$ cat src/rtl/gpu_cmd_scheduler_if.sv
// Host command / pixel-generator instruction bundle for gpu_cmd_scheduler.
// The master modport is the host side; the slave modport is the scheduler.
interface gpu_cmd_scheduler_if #(
  parameter int unsigned FIFO_DEPTH = 16
) ();
  localparam int unsigned LvlW = $clog2(FIFO_DEPTH) + 1;

  logic [31:0]     i_cmd;
  logic            i_cmd_valid;
  logic            o_cmd_ready;
  logic            i_vblank;
  logic [31:0]     o_instruction;
  logic            o_instruction_ready;
  logic [LvlW-1:0] o_fifo_level;
  logic            o_busy;
  logic            o_bad_opcode;

  modport master (
    output i_cmd, i_cmd_valid, i_vblank,
    input  o_cmd_ready, o_instruction, o_instruction_ready, o_fifo_level, o_busy, o_bad_opcode
  );

  modport slave (
    input  i_cmd, i_cmd_valid, i_vblank,
    output o_cmd_ready, o_instruction, o_instruction_ready, o_fifo_level, o_busy, o_bad_opcode
  );
endinterface

$ cat src/rtl/gpu_cmd_scheduler.sv
// Buffers host commands in a show-ahead FIFO and issues them in order as one-cycle strobes,
// with an opcode-dependent quiet gap and optional vblank gating of screen-memory writes.
module gpu_cmd_scheduler #(
  parameter int unsigned FIFO_DEPTH = 16,
  parameter int unsigned SPRITE_GAP = 8,
  parameter int unsigned PIXEL_GAP  = 1,
  parameter bit          BLANK_ONLY = 1'b1
) (
  input logic                i_clk,
  input logic                i_reset,
  gpu_cmd_scheduler_if.slave bus
);
  localparam int unsigned PtrW = $clog2(FIFO_DEPTH);
  localparam int unsigned LvlW = PtrW + 1;
  localparam int unsigned GapW = 16;

  localparam logic [1:0] StIdle  = 2'd0;
  localparam logic [1:0] StIssue = 2'd1;
  localparam logic [1:0] StGap   = 2'd2;

  logic [31:0]     mem_q [FIFO_DEPTH];
  logic [PtrW-1:0] wr_ptr_q, wr_ptr_d, rd_ptr_q, rd_ptr_d;
  logic [LvlW-1:0] level_q, level_d;
  logic [1:0]      state_q, state_d;
  logic [31:0]     hold_q, hold_d;
  logic [GapW-1:0] gap_q, gap_d;
  logic            bad_q, bad_d;

  logic            push, pop;
  logic [31:0]     head;
  logic [3:0]      head_op, hold_op;
  logic            head_illegal, head_slow, head_eligible;
  logic [GapW-1:0] issue_gap;

  assign head          = mem_q[rd_ptr_q];
  assign head_op       = head[3:0];
  assign head_illegal  = (head_op == 4'h0) || (head_op > 4'h8);
  assign head_slow     = (head_op == 4'h7) || (head_op == 4'h8);
  assign head_eligible = !head_slow || !BLANK_ONLY || bus.i_vblank;
  assign hold_op       = hold_q[3:0];
  assign push          = bus.i_cmd_valid && bus.o_cmd_ready;

  always_comb begin
    issue_gap = '0;
    if (hold_op == 4'h8) begin
      issue_gap = GapW'(SPRITE_GAP);
    end else if (hold_op == 4'h7) begin
      issue_gap = GapW'(PIXEL_GAP);
    end
  end

  // vblank only matters here in IDLE; a popped command always completes its issue and gap.
  always_comb begin
    state_d = state_q;
    hold_d  = hold_q;
    gap_d   = gap_q;
    bad_d   = bad_q;
    pop     = 1'b0;
    case (state_q)
      StIdle: begin
        if (level_q != '0) begin
          if (head_illegal) begin
            pop   = 1'b1;
            bad_d = 1'b1;
          end else if (head_eligible) begin
            pop     = 1'b1;
            hold_d  = head;
            state_d = StIssue;
          end
        end
      end
      StIssue: begin
        gap_d   = issue_gap;
        state_d = (issue_gap != '0) ? StGap : StIdle;
      end
      StGap: begin
        gap_d = gap_q - GapW'(1);
        if (gap_q <= GapW'(1)) begin
          state_d = StIdle;
        end
      end
      default: state_d = StIdle;
    endcase
  end

  always_comb begin
    wr_ptr_d = wr_ptr_q + PtrW'(push);
    rd_ptr_d = rd_ptr_q + PtrW'(pop);
    level_d  = level_q;
    if (push && !pop) begin
      level_d = level_q + LvlW'(1);
    end else if (!push && pop) begin
      level_d = level_q - LvlW'(1);
    end
  end

  always_ff @(posedge i_clk or posedge i_reset) begin
    if (i_reset) begin
      wr_ptr_q <= '0;
      rd_ptr_q <= '0;
      level_q  <= '0;
      state_q  <= StIdle;
      hold_q   <= '0;
      gap_q    <= '0;
      bad_q    <= 1'b0;
    end else begin
      wr_ptr_q <= wr_ptr_d;
      rd_ptr_q <= rd_ptr_d;
      level_q  <= level_d;
      state_q  <= state_d;
      hold_q   <= hold_d;
      gap_q    <= gap_d;
      bad_q    <= bad_d;
    end
  end

  always_ff @(posedge i_clk) begin
    if (push) begin
      mem_q[wr_ptr_q] <= bus.i_cmd;
    end
  end

  assign bus.o_cmd_ready         = (level_q != LvlW'(FIFO_DEPTH));
  assign bus.o_instruction_ready = (state_q == StIssue);
  assign bus.o_instruction       = (state_q == StIssue) ? hold_q : 32'h0;
  assign bus.o_fifo_level        = level_q;
  assign bus.o_busy              = (state_q != StIdle) || (level_q != '0);
  assign bus.o_bad_opcode        = bad_q;
endmodule

$ cat src/flat_wrapper.sv
// flat-port wrapper written by rule: the top's interface ports become plain ports
module gpu_cmd_scheduler_flat 
#(
  parameter int unsigned FIFO_DEPTH = 16,
  parameter int unsigned SPRITE_GAP = 8,
  parameter int unsigned PIXEL_GAP  = 1,
  parameter bit          BLANK_ONLY = 1'b1
)
  (i_clk, i_reset, bus_i_cmd, bus_i_cmd_valid, bus_i_vblank, bus_o_cmd_ready, bus_o_instruction, bus_o_instruction_ready, bus_o_fifo_level, bus_o_busy, bus_o_bad_opcode);
  gpu_cmd_scheduler_if #(.FIFO_DEPTH(FIFO_DEPTH)) bus_i ();
  input logic i_clk;
  input logic i_reset;
  input wire logic [$bits(bus_i.i_cmd)-1:0] bus_i_cmd;
  input wire logic [$bits(bus_i.i_cmd_valid)-1:0] bus_i_cmd_valid;
  input wire logic [$bits(bus_i.i_vblank)-1:0] bus_i_vblank;
  output wire logic [$bits(bus_i.o_cmd_ready)-1:0] bus_o_cmd_ready;
  output wire logic [$bits(bus_i.o_instruction)-1:0] bus_o_instruction;
  output wire logic [$bits(bus_i.o_instruction_ready)-1:0] bus_o_instruction_ready;
  output wire logic [$bits(bus_i.o_fifo_level)-1:0] bus_o_fifo_level;
  output wire logic [$bits(bus_i.o_busy)-1:0] bus_o_busy;
  output wire logic [$bits(bus_i.o_bad_opcode)-1:0] bus_o_bad_opcode;
  assign bus_i.i_cmd = bus_i_cmd;
  assign bus_i.i_cmd_valid = bus_i_cmd_valid;
  assign bus_i.i_vblank = bus_i_vblank;
  assign bus_o_cmd_ready = bus_i.o_cmd_ready;
  assign bus_o_instruction = bus_i.o_instruction;
  assign bus_o_instruction_ready = bus_i.o_instruction_ready;
  assign bus_o_fifo_level = bus_i.o_fifo_level;
  assign bus_o_busy = bus_i.o_busy;
  assign bus_o_bad_opcode = bus_i.o_bad_opcode;
  gpu_cmd_scheduler #(.FIFO_DEPTH(FIFO_DEPTH), .SPRITE_GAP(SPRITE_GAP), .PIXEL_GAP(PIXEL_GAP), .BLANK_ONLY(BLANK_ONLY)) u_core (.i_clk(i_clk), .i_reset(i_reset), .bus(bus_i));
endmodule
$ cat config.mk
export PLATFORM = asap7
export DESIGN_NAME = gpu_cmd_scheduler_flat
export DESIGN_NICKNAME = d
export VERILOG_FILES = /design/src/rtl/gpu_cmd_scheduler_if.sv /design/src/rtl/gpu_cmd_scheduler.sv /design/src/flat_wrapper.sv
export SDC_FILE = /design/constraint.sdc
export NUM_CORES = 1
export LEC_CHECK = 0
export BUFFER_PORTS_ARGS = -buffer_cell BUFx2_ASAP7_75t_R
export CAP_MARGIN = 20
export CORE_UTILIZATION = 45
export CORNER = BC
export CTS_CLUSTER_SIZE = 28
export DETAILED_ROUTE_END_ITERATION = 12
export HOLD_SLACK_MARGIN = 12.0
export PLACE_DENSITY = 0.59
export SLEW_MARGIN = 20
export SYNTH_ARGS = -nofsm -noshare
export SYNTH_HDL_FRONTEND = slang
export SYNTH_SLANG_ARGS = --single-unit
$ cat constraint.sdc
# times in ps, capacitances in fF
create_clock -name i_clk -period 507 [get_ports i_clk]
set_clock_uncertainty 20 [all_clocks]
set_input_delay 0 -clock i_clk [delete_from_list [all_inputs] [get_ports i_clk]]
set_output_delay 0 -clock i_clk [all_outputs]
set_load 0.5 [all_outputs]
==> results list, run 1 <==
* Global routing usage summed across all routing layers: approximately 11%
- The clock network burns between 10% and 20% of the power.
- Sum of net half-perimeters after detailed placement: 5.04 mm
- The first global-routing pass estimated about 14 mm of wire.
* Per-cell via count in the routed design: 7.48
- Once the clock tree was built, the resizer swapped 0 gates to a different size.
- Combinational fraction of design power: between 40% and 50%
* CTS root buffer: BUFx8_ASAP7_75t_R
- Leading register cell type out of synthesis: DFFHQNx1_ASAP7_75t_R
- Leading cell types by total area after synthesis: DFFHQNx1_ASAP7_75t_R, NOR2x1_ASAP7_75t_R, AO21x1_ASAP7_75t_R, OA211x2_ASAP7_75t_R, DFFASRHQNx1_ASAP7_75t_R
- Final period utilization: 95.6%
- Share of cells above drive strength 1: 25.7%
- Post-route setup TNS: 0 ps
- The worst path meets setup with 22.3 ps of slack.
- Entering global routing, the biggest net connects 114 pins.
* Number of library cell types mapped by synthesis: 31
- Crit path launch type: flip-flop
- Worst endpoint data arrival time: ~530 ps
- Sw Ratio: 34.7%
* Clk buf depth: 3
- The routed design could run at a clock period as short as 485 ps.
* Detailed-route wire length per cell: 2.48 um
- Cell internal power was estimated by the tool at about 7 mW.
- Counting flops and latches in the post-synthesis netlist gives between 500 and 600.
- Clock tree synthesis inserted a total of 31 buffers.
- Num ports: 77
* Number of buffers inserted by port buffering: 76
- Data on the critical path is required at its endpoint by 553 ps.
- Post-synthesis to final-layout area growth: 9.79%
- The worst-case IR drop observed on VDD is about 0.013 V.
* Critical path capture point type: flip-flop
* Pins Over Slew Limit: 0
- Lkg Pwr: approximately 250 nW
- Routability-driven placement congestion ratio: about 0.57
- Iteration-0 DRC Markers: between 600 and 700
* Die Outline Area: 985 um2
* Async set or reset register ratio after synthesis: 11.1%
- After synthesis, flip-flops and latches occupy between 40 and 50% of the total area.
- Filler cells: approximately 4.4k
* Achievable clock frequency: 2060 MHz
* Maximum net fanout on the critical path: 18
- After synthesis, the mean cell area works out to around 0.13 um2.
* Fin nets: about 3.4k
- In this run the core area contains 108 standard-cell rows.
* Number of optimization iterations in the first detailed-route pass: 4
- The cell count after synthesis came out at between 3k and 4k.
- After clock tree synthesis, the clock-pin slew on the worst setup and hold paths is 17 ps.
- The core region is between 800 and 900 um2.
* Count of yosys warnings during synthesis: 1
- The repair_antennas step left the layout with diodes totalling 0.
- Global routing finished with a remaining overflow of 0.
- Max-cap viol count: 0
- Width of the die: approximately 31 um
* Result of the run: finished clean
* Vertical die dimension: around 31 um
* Worst min-delay path category: input port to async pin
- Total via count after detailed routing: 27.3k
* Number of DRC violations after detailed routing: 0
- In the post-synthesis netlist, the cell with the most instances is NOR2x1_ASAP7_75t_R.
- The via count of the first global-routing pass is 24.3k.
- Unrepaired setup endpoints after global routing: no
* Final-report setup violation count: 0
* Final Hold Fails: 0
* Sink Count: 576
- Most numerous cell types in the synthesized netlist: NOR2x1_ASAP7_75t_R, AO21x1_ASAP7_75t_R, DFFHQNx1_ASAP7_75t_R
- For the pin with the worst max-slew slack, the measured transition is around 290 ps.
- Initial core utilization: a little under half
- Before CTS, the worst setup slack after placement is approximately 45 ps.
* Flop pwr share: approximately two fifths
- The worst pin sits at a relative slew slack of 10.8%.
* Area of the mapped netlist: 389 um2
* R2R setup slack: 22 ps
- Worst skew pair latency: 85 ps
- TritonCTS built the clock tree.
- The count of nets left with antenna violations once routing finished came out at 0.
- The largest total area in the synthesized netlist belongs to DFFHQNx1_ASAP7_75t_R.
* Aggregate routed wire length: 9.05 mm
- Total power per unit cell area: 24600 mW/mm2
* CTS H-tree lvls: 1
- The top cell type by area accounts for 38.4% of the synthesized area.
* Crit Path Class: flip-flop to flip-flop
* P_sw: between 3 and 4 mW
==> area by class of cell <==
cell class	instances	area, um2	share of cell area, %
Multi-Input combinational cell	1955	183	42.8
Sequential cell	576	174	40.7
Timing Repair Buffer	438	33.8	7.93
Inverter	289	12.7	2.98
Clock buffer	47	12.3	2.89
Tap cell	271	7.90	1.85
Tie cell	64	2.80	0.656
Clock inverter	11	0.933	0.219
==> layout by cell type, fill, tap and decap left out, types with 5 or more instances in the layout <==
| cell type | Yosys | final |
|---|---|---|
| NOR2x1_ASAP7_75t_R | 552 | 552 |
| AO21x1_ASAP7_75t_R | 550 | 550 |
| DFFHQNx1_ASAP7_75t_R | 512 | 512 |
| BUFx2_ASAP7_75t_R | 257 | 399 |
| INVx1_ASAP7_75t_R | 287 | 285 |
| OA211x2_ASAP7_75t_R | 260 | 260 |
| NAND2x1_ASAP7_75t_R | 249 | 249 |
| OR3x1_ASAP7_75t_R | 132 | 132 |
| DFFASRHQNx1_ASAP7_75t_R | 64 | 64 |
| TIEHIx1_ASAP7_75t_R | 1 | 64 |
| AND3x1_ASAP7_75t_R | 56 | 48 |
| OA21x2_ASAP7_75t_R | 37 | 37 |
| OR2x2_ASAP7_75t_R | 34 | 34 |
| BUFx16f_ASAP7_75t_R | 0 | 29 |
| OAI21x1_ASAP7_75t_R | 28 | 28 |
| BUFx3_ASAP7_75t_R | 3 | 23 |
| BUFx6f_ASAP7_75t_R | 4 | 18 |
| XNOR2x2_ASAP7_75t_R | 11 | 11 |
| AND2x2_ASAP7_75t_R | 9 | 9 |
| AND3x2_ASAP7_75t_R | 0 | 8 |
| OR4x1_ASAP7_75t_R | 7 | 7 |
| INVx3_ASAP7_75t_R | 0 | 6 |
| BUFx12_ASAP7_75t_R | 0 | 6 |
| BUFx4f_ASAP7_75t_R | 0 | 5 |
==> registers in the layout, indices dropped and copies added (netlist names) <==
register,count
u_core.mem_q,512
u_core.hold_q,32
u_core.gap_q,16
u_core.bus.o_fifo_level,5
u_core.rd_ptr_q,4
u_core.wr_ptr_q,4
u_core.state_q,2
u_core.bus.o_bad_opcode,1
==> per-layer routing <==
layer	track usage, %	up-vias	routed length, um	share of wire (%)
M6	0	0	0	0
M4	1.28	95	696	7.7
M7	0	-	0	0
M3	22.4	1391	4430	49
M5	1.08	2	130	1.4
M2	27.0	15200	3790	42
M1	-	10600	-	-
==> critical path, stage by stage (launching register included) <==
cell	delay (ps)
DFFASRHQNx1_ASAP7_75t_R	85
INVx2_ASAP7_75t_R	39
OA211x2_ASAP7_75t_R	42
OA33x2_ASAP7_75t_R	33
AND3x1_ASAP7_75t_R	15
OR4x1_ASAP7_75t_R	31
AOI21x1_ASAP7_75t_R	18
OA21x2_ASAP7_75t_R	27
INVx1_ASAP7_75t_R	11
FAx1_ASAP7_75t_R	35
FAx1_ASAP7_75t_R	31
NOR2x1_ASAP7_75t_R	11
OA211x2_ASAP7_75t_R	20
AO21x1_ASAP7_75t_R	13
XNOR2x2_ASAP7_75t_R	21
BUFx2_ASAP7_75t_R	12
==> worst paths after layout <==
check                                            from  cells past startpoint                         end
min in group i_clk                       bus_i_vblank                     10  u_core.bus.o_fifo_level[3]
min                                           i_reset                     10           u_core.hold_q[14]
min reg2reg                u_core.bus.o_fifo_level[1]                      1  u_core.bus.o_fifo_level[1]
max in group asynchronous                     i_reset                     11          u_core.wr_ptr_q[0]
max reg2reg                        u_core.rd_ptr_q[0]                     15  u_core.bus.o_fifo_level[3]
max                                u_core.rd_ptr_q[0]                     15  u_core.bus.o_fifo_level[3]
==> logic make-up after synthesis <==
| group | share of synthesized area (%) |
|---|---|
| compound gates | 22.4 |
| flops | 44.7 |
| other cells | 0.0113 |
| buf+inv | 8.43 |
| fa+ha+maj | 0.105 |
| simple gates | 23.9 |
| xor+xnor | 0.495 |
==> power groups by stage <==
stage	combinational [mW]	clock, mW	sequential [mW]
after floorplan	4.40	0	4.09
after global placement	4.74	0	4.19
after detailed placement	4.78	0	4.20
after CTS	4.97	1.33	4.15
after global routing	5.24	1.38	4.20
final	5.02	1.32	4.15
==> per-stage QoR <==
step / instance area [um2] / total power [mW] / instances / utilization (%) / hold slack (ps)
4_1_cts: 426 / 10.4 / 3650 / 49.9 / 12.3
2_1_floorplan: 391 / 8.50 / 3150 / - / -16.4
3_3_place_gp: 390 / 8.94 / 3272 / 45.6 / 1.13
6_report: 427 / 10.5 / 3651 / 49.9 / 15.1
5_1_grt: 427 / 10.8 / 3651 / 49.9 / 14.8
3_5_place_dp: 390 / 8.98 / 3272 / 45.6 / 2.21
==> what timing repair did <==
item,in CTS,in global routing
setup endpoints to repair,0,0
endpoints found under the hold margin,622,0
setup buffers,0,0
hold buffers,320,0
No activity file was read; power rests on OpenSTA's default activity.
==> run 2, diff against run 1 <==
- ABC_AREA: unset -> 1
==> results list, run 2 <==
- For this run, the number of Yosys warnings is 1.
* Unrepaired setup endpoints after global routing: no
* Share of cells above drive strength 1: 35.0%
- After synthesis, the most frequently instantiated cells are NAND2x1_ASAP7_75t_R, AO21x1_ASAP7_75t_R, DFFHQNx1_ASAP7_75t_R.
- Slack of the critical path: 48.0 ps
- Counting flops per register, the top entry is u_core.mem_q.
* Final-report setup violation count: 0
- The first global-routing pass estimated roughly 14 mm of wire.
* Post-route setup TNS: 0 ps
- Fin nets: 3296
* Area of the mapped netlist: 390 um2
- The routed design has 9.48 mm of wire.
- Remaining max-slew budget at the tightest pin: -4.35%
- Summing the sequential cell areas from Yosys gives 44.5% of the chip area.
- Commonest cells after routing, fill and taps aside: NAND2x1_ASAP7_75t_R, AO21x1_ASAP7_75t_R, DFFHQNx1_ASAP7_75t_R
- Pins Over Slew Limit: 23
* Initial core utilization: 45.5%
- Of all flip-flops after synthesis, the portion carrying an async set or reset was 11.1%.
- Clock-pin slew was measured on the worst setup and hold paths at approximately 17 ps.
- Most common cell after layout, fill and taps aside: NAND2x1_ASAP7_75t_R
* Total via count after detailed routing: 27.9k
* Worst endpoint data arrival time: roughly 510 ps
* Total number of placement rows: 108
* Lkg Pwr: about 250 nW
- Prior to clock tree synthesis, the placed netlist has a worst setup slack of between 70 and 80 ps.
- Detailed-route wire length per cell: ~2.7 um
* Number of buffers inserted to repair setup after CTS: 0
- The share of synthesized area in the top cell type comes to 38.3%.
* Achievable clock frequency: 2180 MHz
- Number of library cell types mapped by synthesis: 34
- Global routing used 11.2% of the available tracks.
- Post-layout min period: 459 ps
- Leading register cell type out of synthesis: DFFHQNx1_ASAP7_75t_R
- The via count of the first global-routing pass came to approximately 25k.
* PostCTS Resize Cnt: 0
* CTS root buffer: BUFx8_ASAP7_75t_R
- The completed layout was analyzed and its total power is around 11 mW.
- Number of DRC violations after detailed routing: 0
- Vertical die dimension: about 31 um
- The congestion estimate from routability-driven global placement came to approximately 0.56.
- For this run, the detailed router's first-pass iteration total came to 4.
* Residual antenna-violating net count after detailed routing: 0
* Number of buffers inserted by port buffering: 76
- The floorplan step defined a core boundary enclosing 857 um2.
- Worst skew pair latency: approximately 82 ps
* Sink Count: 576
- Overall overflow remaining after global route: 0
* Number of buffers added by the clock tree synthesis step: 31
* CTS H-tree lvls: 1
- The setup path with the least slack is of type flip-flop to flip-flop.
- The final hold violation count came to 0.
- In the final layout, the registers with the most flip-flops are u_core.mem_q: 512 flops, u_core.hold_q: 32 flops, u_core.gap_q: 16 flops.
- After the first detailed-routing iteration, the DRC count stood at 562.
* Worst EP required: 553 ps
* Number of flip-flops and latches in the synthesized netlist: 576
* Final standard cell area without fillers: between 400 and 500 um2
- For this design the ratio of total power to cell area is 24800 mW/mm2.
- Along the worst path, the maximum fanout reaches 43.
- From synthesis to final layout, the design area changed by 10.6%.
* Die Outline Area: slightly below 0.001 mm2
* Worst Tran Pin Value: 334 ps
- Entering global routing, the biggest net connects roughly 150 pins.
- Cell Area, Placed: around 390 um2
- The die is 31.4 um wide.
- Violations in the final reports: max-slew violations
- Dividing the detail-routed via count by the number of cells gives 7.84.
- Critical path capture point type: flip-flop
- Max-cap viol count: 0
- Worst min-delay path category: input port to flip-flop
- Crit path launch type: flip-flop
- Cell type contributing the most total cell area after synthesis: DFFHQNx1_ASAP7_75t_R
- The clock passes through at most 3 buffers.
- By area the synthesized netlist is led by DFFHQNx1_ASAP7_75t_R, OA21x2_ASAP7_75t_R, NAND2x1_ASAP7_75t_R, AO21x1_ASAP7_75t_R, DFFASRHQNx1_ASAP7_75t_R.
- Post-Synthesis Mean Instance Area: 0.132 um2
- Result of the run: finished with violations
- Ant diodes: 0
- Library cell with the highest instance count after synthesis: NAND2x1_ASAP7_75t_R
- After layout, the worst path uses around nine tenths of the clock period.
* Sum of net half-perimeters after detailed placement: 5.42 mm
- 77 I/O pins were placed.
- TritonCTS built the clock tree.
- Max VDD drop: 0.00694 V
* Flip-flop count of the largest register, all copies and words added: between 500 and 600
- The cell count after synthesis came out at 2949.
run 2: cell count changes in the layout (fill, tap and decap cells not counted), sizes merged, moves of 14 or more:
cell / delta
OR2: -34
OAI22: +28
NOR2: -448
INV: -225
OAI21: +14
NAND2: +334
AND2: +57
AO21: +27
OR3: -132
AOI21: +51
OA21: +464
BUF: +30
OA211: -260
run 2: timing repair:
action / CTS / global route
endpoints found under the hold margin: 606 / 0
endpoints found under the setup margin: 0 / 0
hold buffers: 332 / 0
run 2: report_power, final:
part / switching, mW / internal, mW / total, mW
sequential: 0.670 / 3.29 / 3.96
clock: 0.625 / 0.694 / 1.32
combinational: 2.50 / 2.90 / 5.40
total: 3.79 / 6.89 / 10.7
run 2: cells by family after synthesis:
family | after synthesis | synth area share [%]
compound gates | 1207 | 30.3
simple gates | 836 | 19.0
flops | 576 | 44.5
buf+inv | 319 | 5.79
xor+xnor | 8 | 0.329
fa+ha+maj | 2 | 0.105
other cells | 1 | 0.0112
run 2: metal layers:
| metal | vias to the layer above | wire [um] | global-route usage (%) |
|---|---|---|---|
| M7 | - | 0 | 0 |
| M6 | 0 | 0 | 0 |
| M5 | 0 | 175 | 1.38 |
| M4 | 118 | 657 | 1.29 |
| M3 | 1346 | 4740 | 23.9 |
| M2 | 16000 | 3910 | 27.7 |
| M1 | 10400 | - | - |
run 2: critical path, cell delays in order, from the launching register on:
cell and delay, ps:
DFFASRHQNx1_ASAP7_75t_R 63, BUFx6f_ASAP7_75t_R 35, AND2x2_ASAP7_75t_R 34, INVx1_ASAP7_75t_R 9
AOI21x1_ASAP7_75t_R 9, AOI21x1_ASAP7_75t_R 11, NAND2x1_ASAP7_75t_R 9, NAND2x1_ASAP7_75t_R 17
NOR2x1_ASAP7_75t_R 14, NAND2x1_ASAP7_75t_R 15, AOI21x1_ASAP7_75t_R 11, BUFx2_ASAP7_75t_R 18
OAI21x1_ASAP7_75t_R 22, FAx1_ASAP7_75t_R 36, AND3x1_ASAP7_75t_R 25, NAND3x1_ASAP7_75t_R 14
BUFx2_ASAP7_75t_R 16, AOI21x1_ASAP7_75t_R 6, BUFx2_ASAP7_75t_R 15, NOR2x1_ASAP7_75t_R 7
BUFx2_ASAP7_75t_R 14
run 2: metrics by stage:
stage	std cells	hold slack [ps]	util [%]
global placement	3163	-1.88	46.0
finish	3554	17.7	50.4
floorplan	3012	-14.4	-
CTS	3554	12.3	50.4
detailed placement	3164	-1.94	46.0
global route	3554	13.7	50.4
run 2: cell type report:
class                           count  area (um2)
Fill cell                        4253         425
Sequential cell                   576         174
Clock inverter                      8       0.773
Tap cell                          271        7.90
Clock buffer                       50        12.4
Multi-Input combinational cell   2053         195
Tie cell                           64        2.80
Timing Repair Buffer              465        36.1
Inverter                           67        3.12
run 2: final timing paths:
path | slack, ps | depth (start not counted) | endpoint | start
min in group asynchronous | 20 | 11 | u_core.hold_q[22] | i_reset
hold reg to reg | 22 | 1 | u_core.bus.o_fifo_level[1] | u_core.bus.o_fifo_level[1]
setup / recovery | 48 | 20 | u_core.bus.o_fifo_level[4] | u_core.rd_ptr_q[0]
hold / removal | 18 | 9 | u_core.mem_q[14][19] | bus_i_cmd[19]
max in group asynchronous | 360 | 12 | u_core.hold_q[6] | i_reset
setup reg to reg | 48 | 20 | u_core.bus.o_fifo_level[4] | u_core.rd_ptr_q[0]
==> run 3, diff against run 2 <==
- clock period: 507 -> 570 ps (I/O delays scaled with it)
==> results list, run 3 (same netlist as run 2, synthesis figures left out) <==
- After layout, the worst path uses 90.8% of the clock period.
* Commonest cells after routing, fill and taps aside: NAND2x1_ASAP7_75t_R, AO21x1_ASAP7_75t_R, DFFHQNx1_ASAP7_75t_R
* Number of global-route vias before repair: around 25k
- In this run, CTS created clock tree buffers numbering 31.
- The worst setup path is captured at a flip-flop.
* Design Power: 9.52 mW
- Clock edge transition at the registers on the reported setup and hold paths: between 10 and 15 ps
- In the final layout, the registers with the most flip-flops are u_core.mem_q: 512 flops, u_core.hold_q: 32 flops, u_core.gap_q: 16 flops.
* Max incr delay on CP: 62 ps
- Crit path launch type: flip-flop
- After layout, the minimum clock period comes to between 500 and 600 ps.
- The first global-routing pass estimated 14.2 mm of wire.
- In this run the number of H-tree levels came out at 1.
- Fin nets: 3284
- Clk buf depth: 3
- Result of the run: finished clean
* Post-route setup TNS: 0 ps
- For the worst setup path, the data required time is slightly above 600 ps.
- Max VDD drop: 0.00698 V
- Final Hold Fails: 0
- Dividing the detail-routed wire length by the instance count gives 2.65 um.
- For this block, wires on M2 add up to 3.87 mm.
- For flop-to-flop paths, the worst setup slack is 52 ps.
- Worst Tran Pin Value: between 200 and 300 ps
- The floorplan step set the die height to ~31 um.
- CTS tree: done
- Summing all flip-flop and latch instances after layout gives 174 um2.
- Origin of the critical flop-to-flop path: u_core.rd_ptr_q[0]
- From synthesis to final layout, the design area changed by 10.5%.
- Ant diodes: 0
- Endpoint with the worst hold slack: u_core.mem_q[4][3]
- Worst hold path cell count: 9
* Iteration-0 DRC Markers: 528
- Clock tree synthesis found a total of 576 sinks.
* Critical path's slowest cell: DFFASRHQNx1_ASAP7_75t_R
- In the routed design, unresolved DRC markers number 0.
- Traced cell by cell, the critical path runs through BUFx6f, NAND2x1, AOI21x1, AOI21x1, NAND2x1, NAND2x1, NOR2x1, NAND2x1, AOI21x1, BUFx2, OAI21x1, FAx1, AND3x1, NAND3x1, BUFx2, AOI21x1, BUFx2, NOR2x1, BUFx2.
* CTS root buffer: BUFx8_ASAP7_75t_R
- Number of buffers inserted to repair setup after CTS: 0
- Slack of the critical path: roughly 52 ps
* Overall overflow remaining after global route: 0
* Aggregate routed wire length: 9.38 mm
* Final-report setup violation count: 0
* M4 routed WL: 617 um
- DR WL M3: 4.72 mm
- Number of optimization iterations in the first detailed-route pass: 4
- Total via count after detailed routing: between 20k and 30k
* Achievable clock frequency: between 1500 and 2000 MHz
- The worst hold path begins at bus_i_cmd[3].
- Counting flops per register, the top entry is u_core.mem_q.
* Sum of net half-perimeters after detailed placement: roughly 5.2 mm
- Post-layout util: slightly above 50%
- In this run the critical register-to-register path is captured at u_core.bus.o_fifo_level[4].
* Share of cells above drive strength 1: 34.8%
* Core region area: approximately 860 um2
- Routability-driven placement congestion ratio: 0.548
* Worst min-delay path category: input port to flip-flop
* Width of the die: around 31 um
* Max-cap viol count: 0
- Total number of placement rows: 108
- The library cell used most frequently in the layout, excluding fill and tap cells, is NAND2x1_ASAP7_75t_R.
- For this run, the total global-route usage over all layers was measured as 11.1%.
- The later pin in the worst-skew pair is clocked with a latency of 83 ps.
- Of all nets on the critical path, the largest fanout is 92.
- Per-cell via count in the routed design: 7.80
- DP Worst Slack: 125 ps
- Worst endpoint data arrival time: 564 ps
- Lkg Pwr: 252 nW
- Port buffering added 76 buffers.
- The initial utilization of the core area, before any placement, comes to 45.5%.
- Pins Over Slew Limit: 0
- Largest net degree at the start of global routing: 139
- 77 I/O pins were placed.
- Residual antenna-violating net count after detailed routing: 0
- Dividing total power by cell area gives a power density of about 22000 mW/mm2.
- The critical path is of the flip-flop to flip-flop type.
* Remaining max-slew budget at the tightest pin: 19.2%
* Flip-flop count of the largest register, all copies and words added: 512
* Multi-input gate area in the final layout: about 190 um2
- Counting cells, the worst reg-to-reg path comes to 19.
- Counting the fill cells in the layout gives 4288.
- Die Outline Area: about 990 um2
* Unrepaired setup endpoints after global routing: no
-- run 3: cell count changes in the layout (fill, tap and decap cells not counted), moves of 2 or more --
| cell | delta |
|---|---|
| BUFx12_ASAP7_75t_R | -3 |
| BUFx24_ASAP7_75t_R | +3 |
| BUFx3_ASAP7_75t_R | -9 |
| BUFx4f_ASAP7_75t_R | -2 |
| BUFx6f_ASAP7_75t_R | -4 |
| INVx5_ASAP7_75t_R | +3 |
| INVx6_ASAP7_75t_R | +2 |
-- run 3: layer usage --
| layer | global-route usage [%] | vias up | part of all wire (%) |
|---|---|---|---|
| M7 | 0 | - | 0 |
| M6 | 0 | 0 | 0 |
| M5 | 1.35 | 0 | 1.8 |
| M4 | 1.24 | 110 | 6.6 |
| M3 | 23.9 | 1337 | 50 |
| M2 | 27.1 | 15800 | 41 |
| M1 | - | 10400 | - |
-- run 3: worst max-delay path by stage --
stage | slack, ps | start | endpoint | depth (start not counted)
2_1_floorplan | 211 | u_core.rd_ptr_q[1] | u_core.bus.o_fifo_level[3] | 17
3_3_place_gp | 129 | u_core.rd_ptr_q[0] | u_core.bus.o_fifo_level[3] | 16
3_5_place_dp | 125 | u_core.rd_ptr_q[0] | u_core.bus.o_fifo_level[3] | 16
4_1_cts | 101 | u_core.rd_ptr_q[0] | u_core.bus.o_fifo_level[4] | 19
5_1_grt | 50 | u_core.rd_ptr_q[0] | u_core.bus.o_fifo_level[4] | 19
6_report | 52 | u_core.rd_ptr_q[0] | u_core.bus.o_fifo_level[4] | 19
-- run 3: final cells by class --
class / instances / area share (%)
multi-input cells: 2053 / 45.2
clock buffers: 45 / 2.90
tie cells: 64 / 0.649
well taps: 271 / 1.83
clock inverters: 13 / 0.406
repair buffers: 453 / 8.03
flip-flops and latches: 576 / 40.3
inverters: 67 / 0.724
-- run 3: critical path: cells and delay by family (launching register included) --
| family | cells | cell delay [ps] |
|---|---|---|
| compound gates | 5 | 69 |
| fa+ha+maj | 1 | 35 |
| buf+inv | 5 | 98 |
| flops | 1 | 62 |
| simple gates | 8 | 149 |
-- run 3: report_power, final --
part | internal [mW] | switching (mW)
registers | 2.93 | 0.581
logic | 2.57 | 2.22
clock network | 0.645 | 0.576
-- run 3: repair_timing --
item / in CTS / in global routing
hold buffers: 333 / 0
endpoints found under the hold margin: 605 / 0
resized for setup: 0 / 0
-- run 3: through the flow --
step,area [um2],hold WS [ps],std cells
finish,431,16.4,3542
global route,431,13.6,3542
CTS,431,12.2,3542
detailed placement,392,-8.56,3151
global placement,392,-8.73,3151
floorplan,393,-14.4,3012
